**src/rtl/rfphoenix_icache_ctrl.sv**
```systemverilog
`default_nettype none
// ============================================================================
// Module   : rfphoenix_icache_ctrl
// Brief    : I-cache hit detect, victim selection and burst refill controller.
// Revision : 1.0
// ============================================================================
module rfphoenix_icache_ctrl #(
    parameter int AWID  = 32,
    parameter int LINES = 128,
    parameter int WAYS  = 4,
    parameter int BEATS = 8
) (
    input  logic                      clk,
    input  logic                      rst,
    input  logic [AWID-1:0]           ip,
    input  logic                      ip_v,
    output logic [6:0]                ndx,
    input  logic [WAYS*(AWID-7)-1:0]  tag,
    output logic                      ihit,
    output logic [1:0]                hit_way,
    output logic                      stall,
    output logic                      mreq,
    output logic [AWID-1:0]           madr,
    input  logic                      mack,
    input  logic [127:0]              mdat,
    input  logic                      merr,
    output logic                      tag_wr,
    output logic [1:0]                tag_way,
    output logic [AWID-1:0]           tag_ipo,
    output logic                      line_wr,
    output logic [BEATS*128-1:0]      line_dat,
    output logic                      ierr,
    input  logic                      inv_all
);

    localparam int TW = AWID - 7;

    typedef enum logic [2:0] {
        S_IDLE = 3'd0,
        S_REQ  = 3'd1,
        S_FILL = 3'd2,
        S_WRT  = 3'd3,
        S_WAIT = 3'd4
    } state_t;

    state_t                 state_q, state_d;
    logic [AWID-1:0]        ip_r_q;
    logic                   ipv_r_q;
    logic [WAYS-1:0]        valid_q [LINES];
    logic [1:0]             rr_q    [LINES];
    logic [2:0]             cnt_q;
    logic [BEATS*128-1:0]   line_q;
    logic [AWID-1:0]        madr_q;
    logic [1:0]             victim_q;
    logic                   stale_q;
    logic                   ierr_q;

    logic [6:0]             w_idx;
    logic [6:0]             w_fill_idx;
    logic [WAYS-1:0]        w_hitv;
    logic [1:0]             w_hit_way;
    logic [1:0]             w_victim;
    logic                   w_miss;
    logic                   w_unused;

    assign w_idx      = ip_r_q[13:7];
    assign w_fill_idx = madr_q[13:7];
    assign w_unused   = ^ip_r_q[6:0];

    // Victim prefers the lowest invalid way; round-robin only when the set is full.
    always_comb begin
        w_hitv    = '0;
        w_hit_way = 2'd0;
        w_victim  = rr_q[w_idx];
        for (int w = 0; w < WAYS; w++) begin
            w_hitv[w] = (tag[w*TW +: TW] == ip_r_q[AWID-1:7]) && valid_q[w_idx][w];
        end
        for (int w = WAYS - 1; w >= 0; w--) begin
            if (w_hitv[w]) begin
                w_hit_way = 2'(w);
            end
            if (!valid_q[w_idx][w]) begin
                w_victim = 2'(w);
            end
        end
    end

    assign w_miss = ipv_r_q && (w_hitv == '0) && (state_q == S_IDLE);

    always_comb begin
        state_d  = state_q;
        ndx      = ip[13:7];
        ihit     = 1'b0;
        hit_way  = 2'd0;
        stall    = 1'b0;
        mreq     = 1'b0;
        madr     = madr_q;
        tag_wr   = 1'b0;
        line_wr  = 1'b0;
        tag_way  = victim_q;
        tag_ipo  = madr_q;
        line_dat = line_q;
        ierr     = ierr_q;
        case (state_q)
            S_IDLE: begin
                ihit    = ipv_r_q && (w_hitv != '0);
                hit_way = ihit ? w_hit_way : 2'd0;
                stall   = w_miss;
                if (w_miss) begin
                    state_d = S_REQ;
                end
            end
            S_REQ: begin
                stall   = 1'b1;
                mreq    = 1'b1;
                state_d = S_FILL;
            end
            S_FILL: begin
                stall = 1'b1;
                mreq  = 1'b1;
                if (mack) begin
                    if (merr) begin
                        state_d = S_IDLE;
                    end else if (cnt_q == 3'(BEATS - 1)) begin
                        state_d = S_WRT;
                    end
                end
            end
            S_WRT: begin
                stall   = 1'b1;
                tag_wr  = 1'b1;
                line_wr = 1'b1;
                state_d = S_WAIT;
            end
            S_WAIT: begin
                stall   = 1'b1;
                state_d = S_IDLE;
            end
            default: begin
                state_d = S_IDLE;
            end
        endcase
    end

    always_ff @(posedge clk or negedge rst) begin
        if (!rst) begin
            state_q  <= S_IDLE;
            ip_r_q   <= '0;
            ipv_r_q  <= 1'b0;
            cnt_q    <= 3'd0;
            line_q   <= '0;
            madr_q   <= '0;
            victim_q <= 2'd0;
            stale_q  <= 1'b0;
            ierr_q   <= 1'b0;
            for (int l = 0; l < LINES; l++) begin
                valid_q[l] <= '0;
                rr_q[l]    <= 2'd0;
            end
        end else begin
            state_q <= state_d;
            ierr_q  <= (state_q == S_FILL) && mack && merr;

            if ((state_q == S_IDLE) && !w_miss) begin
                ip_r_q  <= ip;
                ipv_r_q <= ip_v;
            end

            if (w_miss) begin
                madr_q   <= {ip_r_q[AWID-1:7], 7'b0};
                victim_q <= w_victim;
                stale_q  <= 1'b0;
                cnt_q    <= 3'd0;
            end

            if ((state_q == S_FILL) && mack) begin
                if (merr) begin
                    cnt_q <= 3'd0;
                end else begin
                    line_q[{cnt_q, 7'd0} +: 128] <= mdat;
                    cnt_q <= cnt_q + 3'd1;
                end
            end

            if (state_q == S_WRT) begin
                rr_q[w_fill_idx] <= rr_q[w_fill_idx] + 2'd1;
                if (!stale_q) begin
                    valid_q[w_fill_idx][victim_q] <= 1'b1;
                end
            end

            // Placed last so a coincident invalidate overrides the WRT valid set.
            if (inv_all) begin
                for (int l = 0; l < LINES; l++) begin
                    valid_q[l] <= '0;
                end
                if ((state_q == S_REQ) || (state_q == S_FILL) || (state_q == S_WRT)) begin
                    stale_q <= 1'b1;
                end
            end
        end
    end

endmodule
`default_nettype wire
```
**config.mk**
```make
export PLATFORM = ihp-sg13g2
export DESIGN_NAME = rfphoenix_icache_ctrl
export DESIGN_NICKNAME = d
export VERILOG_FILES = /design/src/rtl/rfphoenix_icache_ctrl.sv
export SDC_FILE = /design/constraint.sdc
export NUM_CORES = 2
export LEC_CHECK = 0
export BUFFER_PORTS_ARGS = -buffer_cell sg13g2_buf_2
export CAP_MARGIN = 30
export CORE_MARGIN = 17
export CORE_UTILIZATION = 45
export DETAILED_ROUTE_END_ITERATION = 12
export PLACE_DENSITY = 0.75
export SKIP_CTS_REPAIR_TIMING = 1
export SLEW_MARGIN = 20
export SYNTH_ARGS = -nofsm -noshare
export SYNTH_HDL_FRONTEND = slang
export SYNTH_SLANG_ARGS = --single-unit
```
**constraint.sdc**
```tcl
create_clock -name clk -period 2.6 [get_ports clk]
set_clock_uncertainty 0.1 [all_clocks]
set_input_delay 0.52 -clock clk [delete_from_list [all_inputs] [get_ports clk]]
set_output_delay 0.52 -clock clk [all_outputs]
set_load 0.1 [all_outputs]
```
==> impl_metrics.ini <==
[placed_design]
dpl_worst_slack_ns = -0.858
hpwl_um = 347000
placed_area_um2 = 168000
port_buffers = 1349
routability_cong = 0.621

[pwr]
design_power_total_mw = 82.6
cellPowerDensity_nw_per_um2 = 447
pwr-share-seq_pct = 50.5
logic_gate_share_of_total_power_pct = 15.4
share_clk_of_total_power_pct = 34.1
power_switching_share_pct = 23.6
p_int_mw = 63.1
net-switching-power_mw = 19.5
max_vdd_drop_v = 0.00822
power_leakage_nw = 10800

[clock_network]
insertion_delay_ns = 0.46
cts-root-buf = sg13g2_buf_16
clkSinkCount = 1853
clk_pin_slew_ns = 0.02
htreeDepth = 6
tritoncts = done
max-clock-path-buffers = 4
tritoncts.num_buffers = 313

[route]
drt-initial-drc-count = 5246
postRouteAntennaNets = 0
num_vias = 63200
metal3_wire_length_um = 194000
wl_metal2_um = 215000
post_drt_via_cell_ratio = 7.26
wl_metal4_um = 27300
drt-total-wl_um = 438000
wire_per_inst_um = 50.3
drt-pass1-iter-count = 5
post-route-drc-count = 0

[timing]
final_hold_violating_endpoints = 0
maxClockFrequency_ghz = 0.289
timing.final.crit_share_pct = 133
rsz_0062_raised_after_global_routing = true
period_minus_slack_ns = 3.47
fin_tns_setup_ns = -10.11
setup_viol = 59
maxSlewViolCount = 0
drv_fanout = 1
setup_slack_ns = -0.866
worst_pin_slew_ns = 0.471
max_slew_margin_pct = 81.2

[critical_path]
cp-end-kind = output port
path_class = reg -> out
timing.reg2reg.worst_path_depth = 15
worstPathRequired_ns = 1.98
cp.arrival_ns = 2.85
worstSetupStartpointType = register
critical_path_peak_fanout = 7

[run]
max_cap_viol_count = 0

[die]
die_width_um = 613
io_pins = 1371
coreArea_um2 = 332000
initial_utilization_pct = 45.4
die_area_um2 = 375000
rows = 152
die_h_um = 613
nWellTaps = 0

[outcome]
outcome = complete, but fails checks
failed_checks = max-fanout violations, negative setup slack

[global_route]
track_usage_pct = 14.3
grt_first_pass_wirelength_um = 602000
grt_start_max_net_pins = 17
grt_antenna_before_repair = 18
global_route.overflow_total = 0
first_global_vias = 62800

[final_layout]
multi_input_combinational_cell_area_um2 = 52000
layout.cell_area.non_filler_um2 = 185000
utilization_pct = 55.7
final-seq-area_um2 = 90800
post_route_cells_drive_above_1_share_pct = 24.7
nNetsFinal = 8945
area_growth_pct = 22.7
nFillCells = 16000

[yosys]
synth_seq_cells = 1853
mean_instance_size_in_the_synthesized_netlist_um2 = 23.8
cell_variety_after_synth = 39
netlist_instances = 6318
synth_area_leaders = sg13g2_dfrbpq_1 (60%), sg13g2_mux2_1 (17%), sg13g2_mux4_1 (4.8%)
netlist_area_um2 = 151000
synthDominantCellAreaShare_pct = 60.3
ys.warnings.count = 1
synth_largest_area_cell = sg13g2_dfrbpq_1
seq_area_frac_synth_pct = 60.3

[min_path]
worstHoldPathType = reg -> reg
worst_hold_path_cells = 2
## metal layers
layer | global-route usage [%] | share of wire, %
Metal4 | 1.34 | 6.2
Metal3 | 22.9 | 44
Metal5 | 0.174 | 0.43
Metal2 | 33.9 | 49
## cell usage after synthesis (all sizes together)
cell type / count
dfrbpq: 1853
mux2: 1396
buf: 699
nor2: 695
a21oi: 540
mux4: 191
nand2: 175
a22oi: 102
nand4: 99
nor3: 89
nand3: 71
xnor2: 61
o21ai: 59
and2: 58
nand2b: 46
xor2: 40
a221oi: 27
inv: 27
nor2b: 23
nor4: 21
nand3b: 11
a21o: 10
or2: 8
and4: 6
and3: 4
or4: 4
or3: 2
tielo: 1
## stage by stage
stage	instances	hold WS, ns
after detailed placement	8326	0.173
after CTS	8664	-0.000214
final	8705	0.178
after floorplan	6331	0.159
after global routing	8705	0.0146
after global placement	8322	0.170
## final timing paths
kind | from | endpoint | slack (ns)
worst min-delay path | valid_q[250] | valid_q[250] | 0.18
worst max register to register | ip_r_q[7] | ip_r_q[24] | -0.26
worst min register to register | valid_q[250] | valid_q[250] | 0.18
min in group asynchronous | rst | valid_q[152] | 0.35
max in group asynchronous | rst | ip_r_q[8] | 1.21
worst max-delay path | ip_r_q[9] | hit_way[1] | -0.87
## cell type report
| cell class | instances | share of cell area, % |
|---|---|---|
| clock buffer | 338 | 8.28 |
| antenna | 3 | 0.00884 |
| inverter | 27 | 0.0874 |
| sequential | 1853 | 49.1 |
| multi-input combinational | 3738 | 28.2 |
| timing repair buffer | 2732 | 14.3 |
| tie | 14 | 0.0550 |
## logic make-up after synthesis
kind of cell    Yosys count  synth area share [%]
flops                  1853                  60.3
mux                    1587                  21.6
simple gates           1312                  7.14
compound gates          738                  4.69
buf+inv                 726                  5.28
xor+xnor                101                 0.973
other cells               1               0.00482
## worst max-delay path: stages, from the launching register on
cell and delay, ns:
sg13g2_dfrbpq_2 0.26, sg13g2_buf_16 0.12, sg13g2_buf_16 0.07, sg13g2_buf_16 0.08, sg13g2_buf_1 0.09, sg13g2_buf_8 0.09, sg13g2_nor2b_2 0.11, sg13g2_a221oi_1 0.10
sg13g2_a221oi_1 0.28, sg13g2_buf_2 0.15, sg13g2_a221oi_1 0.10, sg13g2_buf_2 0.11, sg13g2_nand2_1 0.08, sg13g2_a21oi_2 0.10, sg13g2_or2_1 0.15, sg13g2_nor3_2 0.26
sg13g2_buf_8 0.15, sg13g2_buf_16 0.08
## flip-flops by register name, indices dropped and copies added, names as in the netlist
signal,flops
stale_q,1
ipv_r_q,1
valid_q,512
tag_way,2
ierr,1
line_dat,1024
rr_q,256
madr,25
cnt_q,3
ip_r_q,25
state_q,3
## cells in the final DEF (no fill, tap or decap), types with 10 or more instances in the layout
cell	instances
sg13g2_buf_1	979
sg13g2_xor2_1	40
sg13g2_buf_8	98
sg13g2_nor2_1	688
sg13g2_mux4_1	191
sg13g2_a221oi_1	27
sg13g2_mux2_1	1394
sg13g2_buf_2	1533
sg13g2_buf_16	379
sg13g2_nand4_1	99
sg13g2_a22oi_1	102
sg13g2_nand3_1	71
sg13g2_tielo	14
sg13g2_xnor2_1	61
sg13g2_and2_1	55
sg13g2_a21o_1	10
sg13g2_nor3_1	81
sg13g2_nor4_1	14
sg13g2_o21ai_1	59
sg13g2_a21oi_1	531
sg13g2_nor2b_1	20
sg13g2_dfrbpq_1	1846
sg13g2_nand3b_1	11
sg13g2_inv_1	21
sg13g2_buf_4	80
sg13g2_nand2_1	174
sg13g2_nand2b_1	45
## power groups by stage
stage,clock (mW),sequential (mW),combinational [mW]
detailed placement,0,42.0,12.3
finish,28.2,41.7,12.7
CTS,28.0,41.7,12.3
global route,29.1,41.8,13.1
floorplan,0,47.5,3.54
global placement,0,41.9,12.1
Note: power is estimated with default switching activity, not from simulation.
